File: src/rtl/lcd_pkg.sv
// rtl/lcd_pkg.sv - command codes and scheduler state encoding for the LCD command scheduler
// Purpose: shared constants for lcd_cmd_sched and lcd_cmd_fifo.
// Contents: CMD_* command codes (3 bits), sched_state_t FSM encoding.
package lcd_pkg;

  localparam logic [2:0] CMD_WRITE       = 3'd0;
  localparam logic [2:0] CMD_SHIFT_UP    = 3'd1;
  localparam logic [2:0] CMD_SHIFT_DOWN  = 3'd2;
  localparam logic [2:0] CMD_SHIFT_LEFT  = 3'd3;
  localparam logic [2:0] CMD_SHIFT_RIGHT = 3'd4;
  localparam logic [2:0] CMD_AVERAGE     = 3'd5;
  localparam logic [2:0] CMD_MIRROR_X    = 3'd6;
  localparam logic [2:0] CMD_MIRROR_Y    = 3'd7;

  typedef enum logic [2:0] {
    IDLE      = 3'd0,
    ISSUE     = 3'd1,
    GAP       = 3'd2,
    WAIT_DONE = 3'd3,
    FINISH    = 3'd4
  } sched_state_t;

endpackage

File: src/rtl/lcd_cmd_fifo.sv
// rtl/lcd_cmd_fifo.sv - synchronous first-word-fall-through command FIFO
// Purpose: buffers host commands; head is valid whenever o_empty is low.
// Ports: clk, reset (async, active-high), i_push/i_data write side,
//        i_pop read side, o_head current head entry, o_level occupancy,
//        o_full / o_empty status.
import lcd_pkg::*;

module lcd_cmd_fifo #(
  parameter int DEPTH = 8,
  parameter int W     = 3
) (
  input  logic                     clk,
  input  logic                     reset,
  input  logic                     i_push,
  input  logic [W-1:0]             i_data,
  input  logic                     i_pop,
  output logic [W-1:0]             o_head,
  output logic [$clog2(DEPTH):0]   o_level,
  output logic                     o_full,
  output logic                     o_empty
);

  localparam int AW = $clog2(DEPTH);

  logic [W-1:0]  r_mem [DEPTH];
  logic [AW-1:0] r_wr_ptr;
  logic [AW-1:0] r_rd_ptr;
  logic [AW:0]   r_level;
  logic          w_push_ok;
  logic          w_pop_ok;

  assign o_full    = (r_level == (AW+1)'(DEPTH));
  assign o_empty   = (r_level == '0);
  assign o_level   = r_level;
  assign o_head    = r_mem[r_rd_ptr];
  assign w_push_ok = i_push && !o_full;
  assign w_pop_ok  = i_pop && !o_empty;

  // Storage carries no reset; pointers and level define what is valid.
  always_ff @(posedge clk) begin
    if (w_push_ok) r_mem[r_wr_ptr] <= i_data;
  end

  // Power-of-2 depth lets the pointers wrap by plain overflow.
  always_ff @(posedge clk or posedge reset) begin
    if (reset) begin
      r_wr_ptr <= '0;
      r_rd_ptr <= '0;
      r_level  <= '0;
    end else begin
      if (w_push_ok) r_wr_ptr <= r_wr_ptr + 1'b1;
      if (w_pop_ok)  r_rd_ptr <= r_rd_ptr + 1'b1;
      case ({w_push_ok, w_pop_ok})
        2'b10:   r_level <= r_level + 1'b1;
        2'b01:   r_level <= r_level - 1'b1;
        default: r_level <= r_level;
      endcase
    end
  end

endmodule

File: src/rtl/lcd_cmd_sched.sv
// rtl/lcd_cmd_sched.sv - host-to-LCD-controller command scheduler with done watchdog
// Purpose: queue host commands, issue them one strobe at a time while the
//          controller is idle, and track the terminal Write to completion.
// Ports: clk, reset (async, active-high)
//        i_host_cmd/i_host_valid/o_host_ready  host command handshake
//        o_lcd_cmd/o_lcd_cmd_valid             single-cycle issue strobe
//        i_lcd_busy/i_lcd_done                 controller status
//        o_fifo_level, o_issue_cnt             occupancy and issue count
//        o_sched_done, o_err_timeout           sticky completion / watchdog flags
import lcd_pkg::*;

module lcd_cmd_sched #(
  parameter int FIFO_DEPTH = 8,
  parameter int GAP_CYCLES = 1,
  parameter int TIMEOUT    = 256,
  parameter int CNT_W      = 16
) (
  input  logic                          clk,
  input  logic                          reset,
  input  logic [2:0]                    i_host_cmd,
  input  logic                          i_host_valid,
  output logic                          o_host_ready,
  output logic [2:0]                    o_lcd_cmd,
  output logic                          o_lcd_cmd_valid,
  input  logic                          i_lcd_busy,
  input  logic                          i_lcd_done,
  output logic [$clog2(FIFO_DEPTH):0]   o_fifo_level,
  output logic [CNT_W-1:0]              o_issue_cnt,
  output logic                          o_sched_done,
  output logic                          o_err_timeout
);

  localparam int WT_W = $clog2(TIMEOUT + 1);
  localparam logic [3:0]      GAP_LAST  = 4'((GAP_CYCLES > 0) ? GAP_CYCLES - 1 : 0);
  localparam logic [WT_W-1:0] WAIT_LAST = WT_W'(TIMEOUT - 1);

  sched_state_t     r_state;
  sched_state_t     w_next;
  logic             w_push;
  logic             w_pop;
  logic             w_full;
  logic             w_empty;
  logic [2:0]       w_head;
  logic             r_sealed;
  logic [3:0]       r_gap_cnt;
  logic [WT_W-1:0]  r_wait_cnt;
  logic [2:0]       r_lcd_cmd;
  logic             r_lcd_cmd_valid;
  logic [CNT_W-1:0] r_issue_cnt;
  logic             r_err_timeout;

  // Once a Write is queued nothing else may follow it.
  assign o_host_ready = !w_full && !r_sealed;
  assign w_push       = i_host_valid && o_host_ready;

  lcd_cmd_fifo #(
    .DEPTH (FIFO_DEPTH),
    .W     (3)
  ) u_fifo (
    .clk     (clk),
    .reset   (reset),
    .i_push  (w_push),
    .i_data  (i_host_cmd),
    .i_pop   (w_pop),
    .o_head  (w_head),
    .o_level (o_fifo_level),
    .o_full  (w_full),
    .o_empty (w_empty)
  );

  always_ff @(posedge clk or posedge reset) begin
    if (reset) r_state <= IDLE;
    else       r_state <= w_next;
  end

  always_comb begin
    w_next = r_state;
    w_pop  = 1'b0;
    case (r_state)
      IDLE: begin
        // Busy is only looked at here; a later rise cannot cancel an issue.
        if (!i_lcd_busy && !w_empty) w_next = ISSUE;
      end
      ISSUE: begin
        w_pop = 1'b1;
        if (w_head == CMD_WRITE)  w_next = WAIT_DONE;
        else if (GAP_CYCLES == 0) w_next = IDLE;
        else                      w_next = GAP;
      end
      GAP: begin
        if (r_gap_cnt == GAP_LAST) w_next = IDLE;
      end
      WAIT_DONE: begin
        if (i_lcd_done) w_next = FINISH;
      end
      FINISH:  w_next = FINISH;
      default: w_next = IDLE;
    endcase
  end

  always_ff @(posedge clk or posedge reset) begin
    if (reset) begin
      r_sealed        <= 1'b0;
      r_gap_cnt       <= '0;
      r_wait_cnt      <= '0;
      r_lcd_cmd       <= '0;
      r_lcd_cmd_valid <= 1'b0;
      r_issue_cnt     <= '0;
      r_err_timeout   <= 1'b0;
    end else begin
      if (w_push && (i_host_cmd == CMD_WRITE)) r_sealed <= 1'b1;

      // Strobe and issue count move together on the cycle after ISSUE.
      r_lcd_cmd_valid <= (r_state == ISSUE);
      if (r_state == ISSUE) begin
        r_lcd_cmd <= w_head;
        if (r_issue_cnt != '1) r_issue_cnt <= r_issue_cnt + 1'b1;
      end

      if (r_state == ISSUE)    r_gap_cnt <= '0;
      else if (r_state == GAP) r_gap_cnt <= r_gap_cnt + 1'b1;

      // Wait counter holds at its last value; err stays sticky afterwards.
      if (r_state == ISSUE) begin
        r_wait_cnt <= '0;
      end else if (r_state == WAIT_DONE) begin
        if (r_wait_cnt != WAIT_LAST) r_wait_cnt <= r_wait_cnt + 1'b1;
        if (r_wait_cnt == WAIT_LAST && !i_lcd_done) r_err_timeout <= 1'b1;
      end
    end
  end

  assign o_lcd_cmd       = r_lcd_cmd;
  assign o_lcd_cmd_valid = r_lcd_cmd_valid;
  assign o_issue_cnt     = r_issue_cnt;
  assign o_sched_done    = (r_state == FINISH);
  assign o_err_timeout   = r_err_timeout;

endmodule

File: config.mk
export PLATFORM = ihp-sg13g2
export DESIGN_NAME = lcd_cmd_sched
export DESIGN_NICKNAME = d
export VERILOG_FILES = /design/src/rtl/lcd_pkg.sv /design/src/rtl/lcd_cmd_fifo.sv /design/src/rtl/lcd_cmd_sched.sv
export SDC_FILE = /design/constraint.sdc
export NUM_CORES = 1
export LEC_CHECK = 0
export BUFFER_PORTS_ARGS = -buffer_cell sg13g2_buf_4
export CAP_MARGIN = 20
export CORE_ASPECT_RATIO = 1.4
export CORE_MARGIN = 25
export CORE_UTILIZATION = 40
export DETAILED_ROUTE_END_ITERATION = 8
export GPL_TIMING_DRIVEN = 0
export PLACE_DENSITY = 0.69
export SLEW_MARGIN = 15
export SYNTH_ARGS = -nofsm -noshare
export SYNTH_HDL_FRONTEND = slang
export SYNTH_SLANG_ARGS = --single-unit
export TNS_END_PERCENT = 1
File: constraint.sdc
create_clock -name clk -period 1.4 [get_ports clk]
set_input_delay 0.21 -clock clk [delete_from_list [all_inputs] [get_ports clk]]
set_output_delay 0.21 -clock clk [all_outputs]
set_load 0.03 [all_outputs]
Yosys cells after proc, flatten, opt, wreduce, memory -nomap -nowiden:

Memories as Yosys holds them, arrays and structs flattened.
Index checks and enable logic that the tools add are counted.
Widths: inputs -> output; s select.

* muxes and demuxes: 14
* bitwise logic cells: 1
* add/subtract/negate cells: 7
* eq/ne operators: 13
* reduce and logical (&&, ||, !) cells: 25

Operators with widths (count)
* $mux 9: 3
* $add 16x1->16 const B: 1
* $ne 16x16->1 const B: 1
* $pmux 3 s5: 1
* $add 9x1->9 const B: 1
* $eq 9x8->1 const B: 1
* $logic_not 3->1: 3
* $mux 3: 3
* $ne 9x8->1 const B: 1
* $add 4x1->4 const B: 2
* $logic_not 4->1: 2
* $mux 4: 2
* $pmux 4 s2: 1
* $reduce_bool 2->1: 4
* $logic_and 1x1->1: 7
* $add 3x1->3 const B: 2
* $eq 3x2->1 const B: 2
* $ne 2x2->1 const B: 3
* $reduce_and 3->1: 2
* $logic_not 1->1: 5
* $eq 4x4->1 const B: 1
* $mux 1: 4
* $reduce_and 2->1: 2
* $sub 4x1->4 const B: 1
* other kinds (5): 5

* memories kept: 1
* output and inout port bits: 27
* bits in writable memories: 24
* register bits after elaboration: 48

Memory list
* u_fifo.r_mem: depth 8, bits a word 3, read ports 1, clocked after Yosys merged registers in 0, wr ports 1, line lcd_cmd_fifo.sv:25 `logic [W-1:0] r_mem [DEPTH];`

Longest topological paths before layout:

Gate-level depths: netlist (run 1).

* depth after elaboration: 7
* depth in mapped cells: 7

Modules after synthesis:

From an unflattened synthesis (run 1), not the netlist that was laid out.

* cell total of the unflattened synthesis: 314
* area total of the unflattened synthesis: 6341.3 sq um

Modules (own cells, without submodules)
* lcd_cmd_sched: times used 1, seq. area each 1861.6 sq um, area each 3331.2 sq um, cells an instance 187
* lcd_cmd_fifo: times used 1, seq. area each 1665.6 sq um, area each 3010.1 sq um, cells an instance 127

Worst setup path after synthesis (run 1):

Ideal clock, no wire load.

* path type: register -> register
* start point: reg u_fifo.r_level[2], in the netlist u_fifo.o_level[2]
* end point: mem u_fifo.r_mem[3][0]
* path buffers: 2
* arrival time: 1.127 ns
* period minus slack after synthesis: 1.245 ns
* slack: 0.155 ns
* stages on the path, launching flop included: 8
* path through: dfrbpq_1 buf_4 nor3_1 a21oi_2 and2_1 buf_2 nand3_1 mux2_1

* word-level cells in the longest chain between the ends: 7

RTL lines
* start, declared: line lcd_cmd_fifo.sv:28 `logic [AW:0] r_level;`
* start signal, assigned: line lcd_cmd_fifo.sv:54 `2'b10: r_level <= r_level + 1'b1;`
* start signal, assigned: line lcd_cmd_fifo.sv:55 `2'b01: r_level <= r_level - 1'b1;`
* start signal, assigned: line lcd_cmd_fifo.sv:56 `default: r_level <= r_level;`
* $eq 4x4->1 (*): line lcd_cmd_fifo.sv:32 `assign o_full = (r_level == (AW+1)'(DEPTH));`
* $logic_not 1->1 (*): line lcd_cmd_fifo.sv:36, lcd_cmd_sched.sv:53
* $logic_and 1x1->1: line lcd_cmd_sched.sv:53 `assign o_host_ready = !w_full && !r_sealed;`
* $logic_and 1x1->1: line lcd_cmd_sched.sv:54 `assign w_push = i_host_valid && o_host_ready;`
* $logic_and 1x1->1 (*): line lcd_cmd_fifo.sv:36 `assign w_push_ok = i_push && !o_full;`
* $mux 1 (*): line lcd_cmd_fifo.sv:41 `if (w_push_ok) r_mem[r_wr_ptr] <= i_data;`
* $mux 1 (not written as such) (*): line lcd_cmd_fifo.sv:41
* end, declared: line lcd_cmd_fifo.sv:25

Every way passes the cells marked *; elsewhere a longest branch is shown, timed or not.

Worst setup path in the final report (run 1):

* start point: reg r_state[0]
* end point: reg r_issue_cnt[13], in the netlist o_issue_cnt[13]

* word-level cells in the longest chain between the ends: 2

RTL lines
* start, declared: line lcd_cmd_sched.sv:37 `sched_state_t r_state;`
* start signal, assigned: line lcd_cmd_sched.sv:73 `else r_state <= w_next;`
* $eq 3x1->1: line lcd_cmd_sched.sv:115 `if (r_state == ISSUE) begin`
* $reduce_and 2->1 (no line)
* end signal, assigned: line lcd_cmd_sched.sv:117 `if (r_issue_cnt != '1) r_issue_cnt <= r_issue_cnt + 1'b1;`
* end, declared: line lcd_cmd_sched.sv:49 `logic [CNT_W-1:0] r_issue_cnt;`

Every way passes these cells.
A chain may end at the register's enable or synchronous reset.

==> results.md, run 1 <==
* Outcome: finished, violations left
* Failing checks: fanout limit
* RD Place Congestion at 0.487
* Worst skew pair latency at 0.29 ns
* Number of placed I/O pins at 35
* Synth Register Bits at 72
* Wire per inst at 25.2 um
* Post-route cell area at approximately 0.0080 mm2
* Global route overflow at 0
* CP Launch Type: flop
* Hold_buf cts at 0
* Leakage power at 507 nW
* Global Route Usage Sum at 0.0498
* Measured slew at the worst slew-check pin at 0.346 ns
* Pin count of the biggest net entering global routing at 17
* Total wire length at 10400 um
* Min cycle time layout at approximately 1.3 ns
* First-pass GRT wire length at 17100 um
* Well Taps at 0
* Rows at 38
* Max-fanout violation count at 1
* Layout Nets at 415
* Slowest cell on the critical path: dfrbpq_2
* Crit path buffers/inverters at 5
* Final Setup Violations at 0
* Synthesized cell area at 0.00626 mm2
* HPWL Detailed at 8030 um
* Area growth syn-to-layout at 27.1%
* Arrival time at the worst endpoint at 1.50 ns
* Post-Synthesis Mean Instance Area at 20.1 um2
* Vias in the first global route at about 2600
* Power per cell area at between 1000 and 1500 mW/mm2
* Multi-input gate area at 0.00257 mm2
* Placed standard-cell area at 0.00701 mm2
* Fin crit share at 0.955
* Worst Setup Slack, final at 0.0633 ns
* CTS Buffer Depth at 2
* CTS Buf Count at 17
* # DRC at 0
* Fmax at between 700 and 800 MHz
* Worst Path Max Fanout at 8
* Most frequent cells in the layout: dfrbpq_1, buf_4, mux2_1
* Vias per std cell at ~5.9
* Cell family with most CP delay: buffers and inverters
* Share of layout cells above drive strength 1 at 0.186
* Layout fillers at around 810
* DRT Pass-1 Iters at 4
* Maximum vdd ir drop at 0.0228 V
* Most common cell after layout, fill and taps aside: dfrbpq_1
* Critical path class: flop to flop
* Via count at 2450
* Hold_ws at 0.111 ns
* Max Transition Viols Final at 0
* CP max stage delay at about 0.19 ns
* Crit path capture type: flop
* H-tree levels at 4
* Distinct cell type count after synthesis at 34
* N_diodes at 0
* Dpl ws at -0.188 ns
* Initial Util at 0.415
* Fin Clk Skew at approximately 0.0029 ns
* Sequential share of the synthesized area at 0.563
* MaxCap Viol Count at 0
* RSZ-0062 raised after global routing: yes
* Worst path cell trace: buf_8, buf_16, nor2b_2, buf_2, nand4_1, buf_4, nor4_2, buf_1, nor2_1, a21oi_1
* Ys Warns at 1
* Core area at roughly 0.015 mm2
* Hold WC Path Type: input pin to flop
* Final Util at 0.527
* CTS root buffer: buf_8
* Final Hold Vio Count at 0
* Clock-pin slew on the worst setup and hold paths at 0.03 ns
* Pwr Total at 0.00871 W
* Initial drt markers at 152
* Chip width at around 160 um
* Clock sinks at 72
* Synth Instances at 312
* Sequential cell area at ~0.0035 mm2
* Antenna-violating nets left at 0
* Die ar. at 0.0308 mm2
* Initial antenna violation count at 0
* Worst Path Required at 1.57 ns
* Rel. slew slack at 0.862
* Die Y-Extent at 198 um
* Buffers on Ports at 31
* CTS tree: built
cells in the mapped netlist:
cell type / count / area, um2
nand3_1: 14 / 127
nor2b_1: 9 / 81.6
nand2_2: 2 / 21.8
mux2_1: 35 / 635
a21o_1: 3 / 38.1
nand2_1: 16 / 116
nor3_1: 16 / 145
buf_8: 1 / 23.6
nand4_1: 4 / 43.5
or4_1: 1 / 14.5
a21oi_2: 1 / 14.5
o21ai_1: 8 / 72.6
buf_1: 7 / 50.8
or2_1: 2 / 18.1
nor2b_2: 1 / 12.7
a21oi_1: 28 / 254
xnor2_1: 12 / 174
inv_2: 1 / 7.26
nor3_2: 1 / 16.3
or3_1: 1 / 12.7
a22oi_1: 2 / 21.7
tiehi: 1 / 7.26
and4_1: 2 / 29.0
nor4_1: 6 / 65.3
xor2_1: 5 / 72.6
nor4_2: 1 / 21.8
and2_1: 6 / 54.4
nor2_1: 21 / 152
nand2b_1: 8 / 72.6
mux4_1: 6 / 229
inv_1: 15 / 81.6
buf_2: 2 / 18.1
dfrbpq_1: 72 / 3530
buf_4: 2 / 29.0
final timing paths:
kind / start / end / slack, ns / depth (start not counted)
setup / recovery: r_state[0] / o_issue_cnt[13] / 0.06 / 10
hold / removal: i_lcd_done / r_state[2] / 0.11 / 3
setup reg to reg: r_state[0] / o_issue_cnt[13] / 0.06 / 10
hold reg to reg: o_err_timeout / o_err_timeout / 0.28 / 1
max in group asynchronous: reset / o_issue_cnt[15] / 0.76 / 4
min in group asynchronous: reset / o_issue_cnt[7] / 0.43 / 3
metrics by stage:
stage          std cells  setup TNS [ns]
2_1_floorplan        335               0
3_5_place_dp         384           -2.27
5_1_grt              413         -0.0617
4_1_cts              411          -0.344
3_3_place_gp         366          -12.00
6_report             413               0
layer usage:
metal | vias to the layer above | track usage | wire length (um)
Metal3 | 34 | 0.0733 | 4250
Metal4 | 0 | 0 | 131
Metal5 | - | 0 | 0
Metal2 | 1090 | 0.132 | 6030
Metal1 | 1326 | - | -
sequential cells by signal, summed over array words and instances (netlist names):
name and cells:
u_fifo.r_wr_ptr 3, u_fifo.r_rd_ptr 3, u_fifo.r_mem 24, r_sealed 1
u_fifo.o_level 4, o_err_timeout 1, o_issue_cnt 16, o_lcd_cmd_valid 1
r_state 3, o_lcd_cmd 3, r_wait_cnt 9, r_gap_cnt 4
where the power goes:
part           switching, W  total (W)  internal (W)
Sequential         0.000339    0.00415       0.00381
Combinational       0.00100    0.00215       0.00115
Clock              0.000695    0.00242       0.00172
what timing repair did:
action                     4_1_cts  5_1_grt
setup buffers                    2        2
pin swaps                        3        3
resized for setup                8       14
cloned                           0        0
setup endpoints to repair       36       40
final cells by class:
cell class,count,share of cell area
Buffer,12,0.0173
Clock buffer,17,0.0942
Clock inverter,8,0.00547
Inverter,16,0.0114
Multi-Input combinational cell,211,0.322
Sequential cell,72,0.444
Tie cell,24,0.0219
Timing Repair Buffer,53,0.0837
worst register-to-register path: stages, from the launching register on:
cell      delay [ns]
dfrbpq_2        0.19
buf_8           0.08
buf_16          0.07
nor2b_2         0.11
buf_2           0.11
nand4_1         0.11
buf_4           0.12
nor4_2          0.19
buf_1           0.13
nor2_1          0.04
a21oi_1         0.07
cell families (layout without fill, tap and decap cells):
family / count (synthesis) / after routing / share of synthesized area
xor+xnor: 17 / 17 / 0.0394
simple gates: 111 / 111 / 0.161
other cells: 1 / 24 / 0.00116
compound gates: 42 / 42 / 0.0640
flops: 72 / 72 / 0.563
buf+inv: 28 / 106 / 0.0336
mux: 41 / 41 / 0.138
(Power assumes the default switching activity.)
==> inputs of run 2 (changes only) <==
Settings changed: BUFFER_PORTS_ARGS -buffer_cell sg13g2_buf_4 to default, DONT_BUFFER_PORTS from default to 1, PLACE_DENSITY 0.69 to 0.66.
Clock period 1.4 ns to 1.35 ns, I/O delays scaled along.
==> run 2 against run 1 <==
The run still ends with fanout limit unresolved. Non-clock buffer count decreased by 11. Combinational power shrank 13%. Count of clock-buffer cells in the layout stayed put. Clock skew up 0.0066 ns. Final area shrank 2.9%. Global-route usage down 0.065 points. Total power rose by 2.3%. Sequential share of layout area increased by 1.4 points.
==> results.md, run 2 (same netlist as run 1, synthesis figures left out) <==
* Outcome: finished, violations left
* Failing checks: fanout limit
* Crit path from: r_state[0]
* Clock-pin slew on the worst setup and hold paths at 0.03 ns
* CP Launch Type: flop
* Final Setup Violations at 0
* Hold path depth at 2
* Initial antenna violation count at 0
* CTS Buf Count at 17
* Die Y-Extent at 198 um
* Largest Register: u_fifo.r_mem
* Buffers on Ports at 0
* Reg2reg path depth at 9
* Core area at 0.0151 mm2
* Worst Path Required at 1.52 ns
* Hold_ws at about 0.031 ns
* Final Hold Vio Count at 0
* # DRC at 0
* Hold WC Path Type: input pin to flop
* Measured slew at the worst slew-check pin at between 0.3 and 0.4 ns
* Worst r2r src: r_state[0]
* Rel. slew slack at 0.860
* Antenna-violating nets left at 0
* Most frequent cells in the layout: dfrbpq_1, buf_1, mux2_1
* Max-fanout violation count at 1
* CTS tree: built
* First-pass GRT wire length at 16500 um
* Hold_sp: i_lcd_done
* Max Transition Viols Final at 0
* Worst skew pair latency at 0.29 ns
* RSZ-0062 raised after global routing: yes
* Initial Util at 0.415
* Area growth syn-to-layout at 23.4%
* DRT Pass-1 Iters at 4
* Dpl ws at -0.313 ns
* Leakage power at 514 nW
* Rows at 38
* Vias per std cell at between 6 and 7
* Via count at 2517
* Maximum vdd ir drop at 0.0103 V
* H-tree levels at 4
* Min cycle time layout at 1.31 ns
* Layout Nets at 404
* RD Place Congestion at approximately 0.49
* Worst Setup Slack, final at 0.0447 ns
* Total wire length at 10800 um
* MaxCap Viol Count at 0
* Share of layout cells above drive strength 1 at 0.147
* HPWL Detailed at 7970 um
* Pin count of the biggest net entering global routing at 17
* Critical path class: flop to flop
* Number of placed I/O pins at 35
* Initial drt markers at 172
* Fin crit share at 0.967
* Power per cell area at 1150 mW/mm2
* N_diodes at 0
* Vias in the first global route at 2445
* Fmax at 766 MHz
* Clock sinks at 72
* Worst Path Max Fanout at 8
* Die ar. at 0.0308 mm2
* Setup TNS at 0 ns
* CTS Buffer Depth at 2
* Chip width at between 150 and 200 um
* Crit path capture type: flop
* Max FFs per register at 24
* Fin Clk Skew at ~0.0096 ns
* Wire per inst at 26.8 um
* R2R setup slack at 0.04 ns
* Most common cell after layout, fill and taps aside: dfrbpq_1
* Global route overflow at 0
* Arrival time at the worst endpoint at 1.47 ns
* Well Taps at 0
* Global Route Usage Sum at 0.0492
* CTS root buffer: buf_8
==> run 2: final timing paths <==
kind | to
max in group asynchronous | r_wait_cnt[1]
hold reg to reg | u_fifo.r_wr_ptr[0]
min in group asynchronous | u_fifo.o_level[3]
hold / removal | r_state[2]
setup reg to reg | o_issue_cnt[13]
setup / recovery | o_issue_cnt[13]
==> run 2: layout make-up <==
cell class              instances  area [um2]
repair buffers                 44         445
tie cells                      24         174
clock inverters                 8        43.5
clock buffers                  17         749
flip-flops and latches         72        3530
multi-input cells             211        2590
fillers                       831        7380
plain buffers                  10        99.8
inverters                      16        90.7
==> run 2: power breakdown <==
part	total, W	switching (W)	internal (W)
Clock	0.00250	0.000710	0.00179
Combinational	0.00187	0.000821	0.00105
Sequential	0.00454	0.000589	0.00395
Total	0.00891	0.00212	0.00679
==> run 2: stage by stage <==
| stage | instance area, um2 | cells | util | power (W) |
|---|---|---|---|---|
| after floorplan | 6430 | 335 | - | 0.00575 |
| after global placement | 6430 | 335 | 0.426 | 0.00612 |
| after detailed placement | 6550 | 352 | 0.434 | 0.00621 |
| after CTS | 7590 | 389 | 0.502 | 0.00889 |
| after global routing | 7720 | 402 | 0.512 | 0.00931 |
| final | 7720 | 402 | 0.512 | 0.00891 |
==> run 2: metal layers <==
layer | track usage | routed length (um)
Metal2 | 0.134 | 6310
Metal4 | 0.000441 | 276
Metal3 | 0.0692 | 4180
Metal5 | 0 | 0
==> run 2: critical path: stages (launching register included) <==
cell	delay (ns)
dfrbpq_2	0.22
buf_16	0.09
nor2b_2	0.12
buf_2	0.11
nand4_1	0.10
buf_4	0.13
nor4_2	0.18
buf_2	0.13
nor2_2	0.03
a21oi_1	0.06
==> run 2: timing repair <==
item,in CTS,in global routing
hold buffers,0,0
setup buffers,12,15
setup endpoints to repair,56,48
pin swaps,7,12
gates resized for setup,22,12
==> inputs of run 3 (changes only) <==
Settings changed: BUFFER_PORTS_ARGS from default to -buffer_cell sg13g2_buf_4, DONT_BUFFER_PORTS 1 to default, PLACE_DENSITY 0.66 to 0.69.
==> run 3 against run 2 <==
Global-route usage increased by 0.087 points. Highest routed layer unchanged. Clock skew decreased by 0.0074 ns. Total power increased by 2.4%. The run still ends with fanout limit unresolved. Sequential power decreased by 5.1%. Count of clock-buffer cells in the layout unchanged. Critical path depth unchanged. Wire length decreased by 2.4%. Non-clock buffer count increased by 17. Clock power about the same.
==> results.md, run 3 (same netlist as run 1, synthesis figures left out) <==
* Via count at 2442
* Hold_ws at between 0.1 and 0.15 ns
* Largest Register: u_fifo.r_mem
* Total wire length at 10500 um
* CP max stage delay at 0.19 ns
* RSZ-0062 raised after global routing: yes
* H-tree levels at 4
* Hold_buf cts at 0
* Buffers on Ports at 31
* Pwr Total at 0.00912 W
* HPWL Detailed at 8030 um
* Max Transition Viols Final at 0
* Post-route cell area at 0.00806 mm2
* Global Route Usage Sum at 0.0500
* DRT Pass-1 Iters at 4
* Critical path class: flop to flop
* Setup TNS at 0 ns
* Well Taps at 0
* CTS tree: built
* Core area at 0.0151 mm2
* CTS Buffer Depth at 2
* Die ar. at 0.0308 mm2
* First-pass GRT wire length at 17200 um
* Clock sinks at 72
* Wire per inst at roughly 25 um
* Slowest cell on the critical path: dfrbpq_2
* N_diodes at 0
* Placed standard-cell area at ~0.007 mm2
* Antenna-violating nets left at 0
* Arrival time at the worst endpoint at between 1 and 1.5 ns
* Power per cell area at 1130 mW/mm2
* Crit path capture type: flop
* Share of layout cells above drive strength 1 at 0.191
* Layout Nets at 421
* Most common cell after layout, fill and taps aside: dfrbpq_1
* Final Hold Vio Count at 0
* Worst Path Required at approximately 1.5 ns
* CTS root buffer: buf_8
* Rows at 38
* Pin count of the biggest net entering global routing at 17
* Maximum vdd ir drop at 0.0209 V
* Initial Util at 0.415
* Leakage power at 504 nW
* Rel. slew slack at 0.861
* # DRC at 0
* Failing checks: fanout limit
* RD Place Congestion at 0.487
* Initial drt markers at 195
* Outcome: finished, violations left
* MaxCap Viol Count at 0
* Clock-pin slew on the worst setup and hold paths at 0.03 ns
* Measured slew at the worst slew-check pin at 0.348 ns
* CTS Buf Count at 17
* Worst Path Max Fanout at 8
* Initial antenna violation count at 0
* Vias in the first global route at ~2700
* Worst path cell trace: buf_8, buf_16, nor2b_2, buf_2, nand4_1, buf_4, nor4_2, nand2_2, mux2_1
* CP Launch Type: flop
* Final Util at 0.534
* Final Setup Violations at 0
* Fin crit share at 0.972
* Max FFs per register at 24
* Die Y-Extent at 198 um
* Area growth syn-to-layout at 28.7%
* Most frequent cells in the layout: dfrbpq_1, buf_4, mux2_1
* Layout fillers at between 800 and 900
* Number of placed I/O pins at 35
* Vias per std cell at 5.83
* Chip width at around 160 um
* R2R setup slack at 0.04 ns
* Min cycle time layout at 1.31 ns
* Fin Clk Skew at 0.00222 ns
* Global route overflow at 0
* Fmax at 762 MHz
* Max-fanout violation count at 1
* Worst skew pair latency at 0.29 ns
* Hold WC Path Type: input pin to flop
run 3: metrics by stage:
step           std cells  setup WS [ns]
3_3_place_gp         366         -0.304
5_1_grt              419        -0.0448
2_1_floorplan        335          0.101
4_1_cts              416      -0.000999
6_report             419         0.0375
3_5_place_dp         384         -0.238
run 3: power breakdown:
| group | internal (W) | total [W] | switching [W] |
|---|---|---|---|
| logic | 0.00125 | 0.00231 | 0.00106 |
| clock network | 0.00179 | 0.00251 | 0.000721 |
| registers | 0.00395 | 0.00431 | 0.000358 |
| total | 0.00698 | 0.00912 | 0.00214 |
run 3: layout make-up:
class / instances / area [um2] / area share
clock inverters: 8 / 43.5 / 0.00540
flip-flops and latches: 72 / 3530 / 0.438
plain buffers: 12 / 145 / 0.0180
tie cells: 24 / 174 / 0.0216
multi-input cells: 211 / 2570 / 0.319
inverters: 16 / 88.9 / 0.0110
repair buffers: 59 / 755 / 0.0937
clock buffers: 17 / 749 / 0.0930
run 3: path summary, 6_finish.rpt:
check,cells after the start,to,start
min,3,r_state[2],i_lcd_done
min reg2reg,1,o_err_timeout,o_err_timeout
max,9,o_issue_cnt[14],r_state[0]
min in group asynchronous,3,o_issue_cnt[7],reset
max reg2reg,9,o_issue_cnt[14],r_state[0]
max in group asynchronous,4,o_issue_cnt[15],reset
run 3: timing repair:
action	in CTS	in global routing
setup buffers	7	3
pin swaps	6	2
endpoints found under the setup margin	48	44
resized for setup	13	13
run 3: per-layer routing:
| metal | share of wire | track usage | routed length (um) |
|---|---|---|---|
| Metal5 | 0 | 0 | 0 |
| Metal4 | 0.0055 | 0 | 58 |
| Metal3 | 0.41 | 0.0733 | 4270 |
| Metal2 | 0.59 | 0.133 | 6190 |
run 3: worst max-delay path, delay by kind of cell (launching register included):
| kind | cells | cell delay [ns] |
|---|---|---|
| flops | 1 | 0.19 |
| mux | 1 | 0.14 |
| simple gates | 4 | 0.48 |
| buf+inv | 4 | 0.38 |
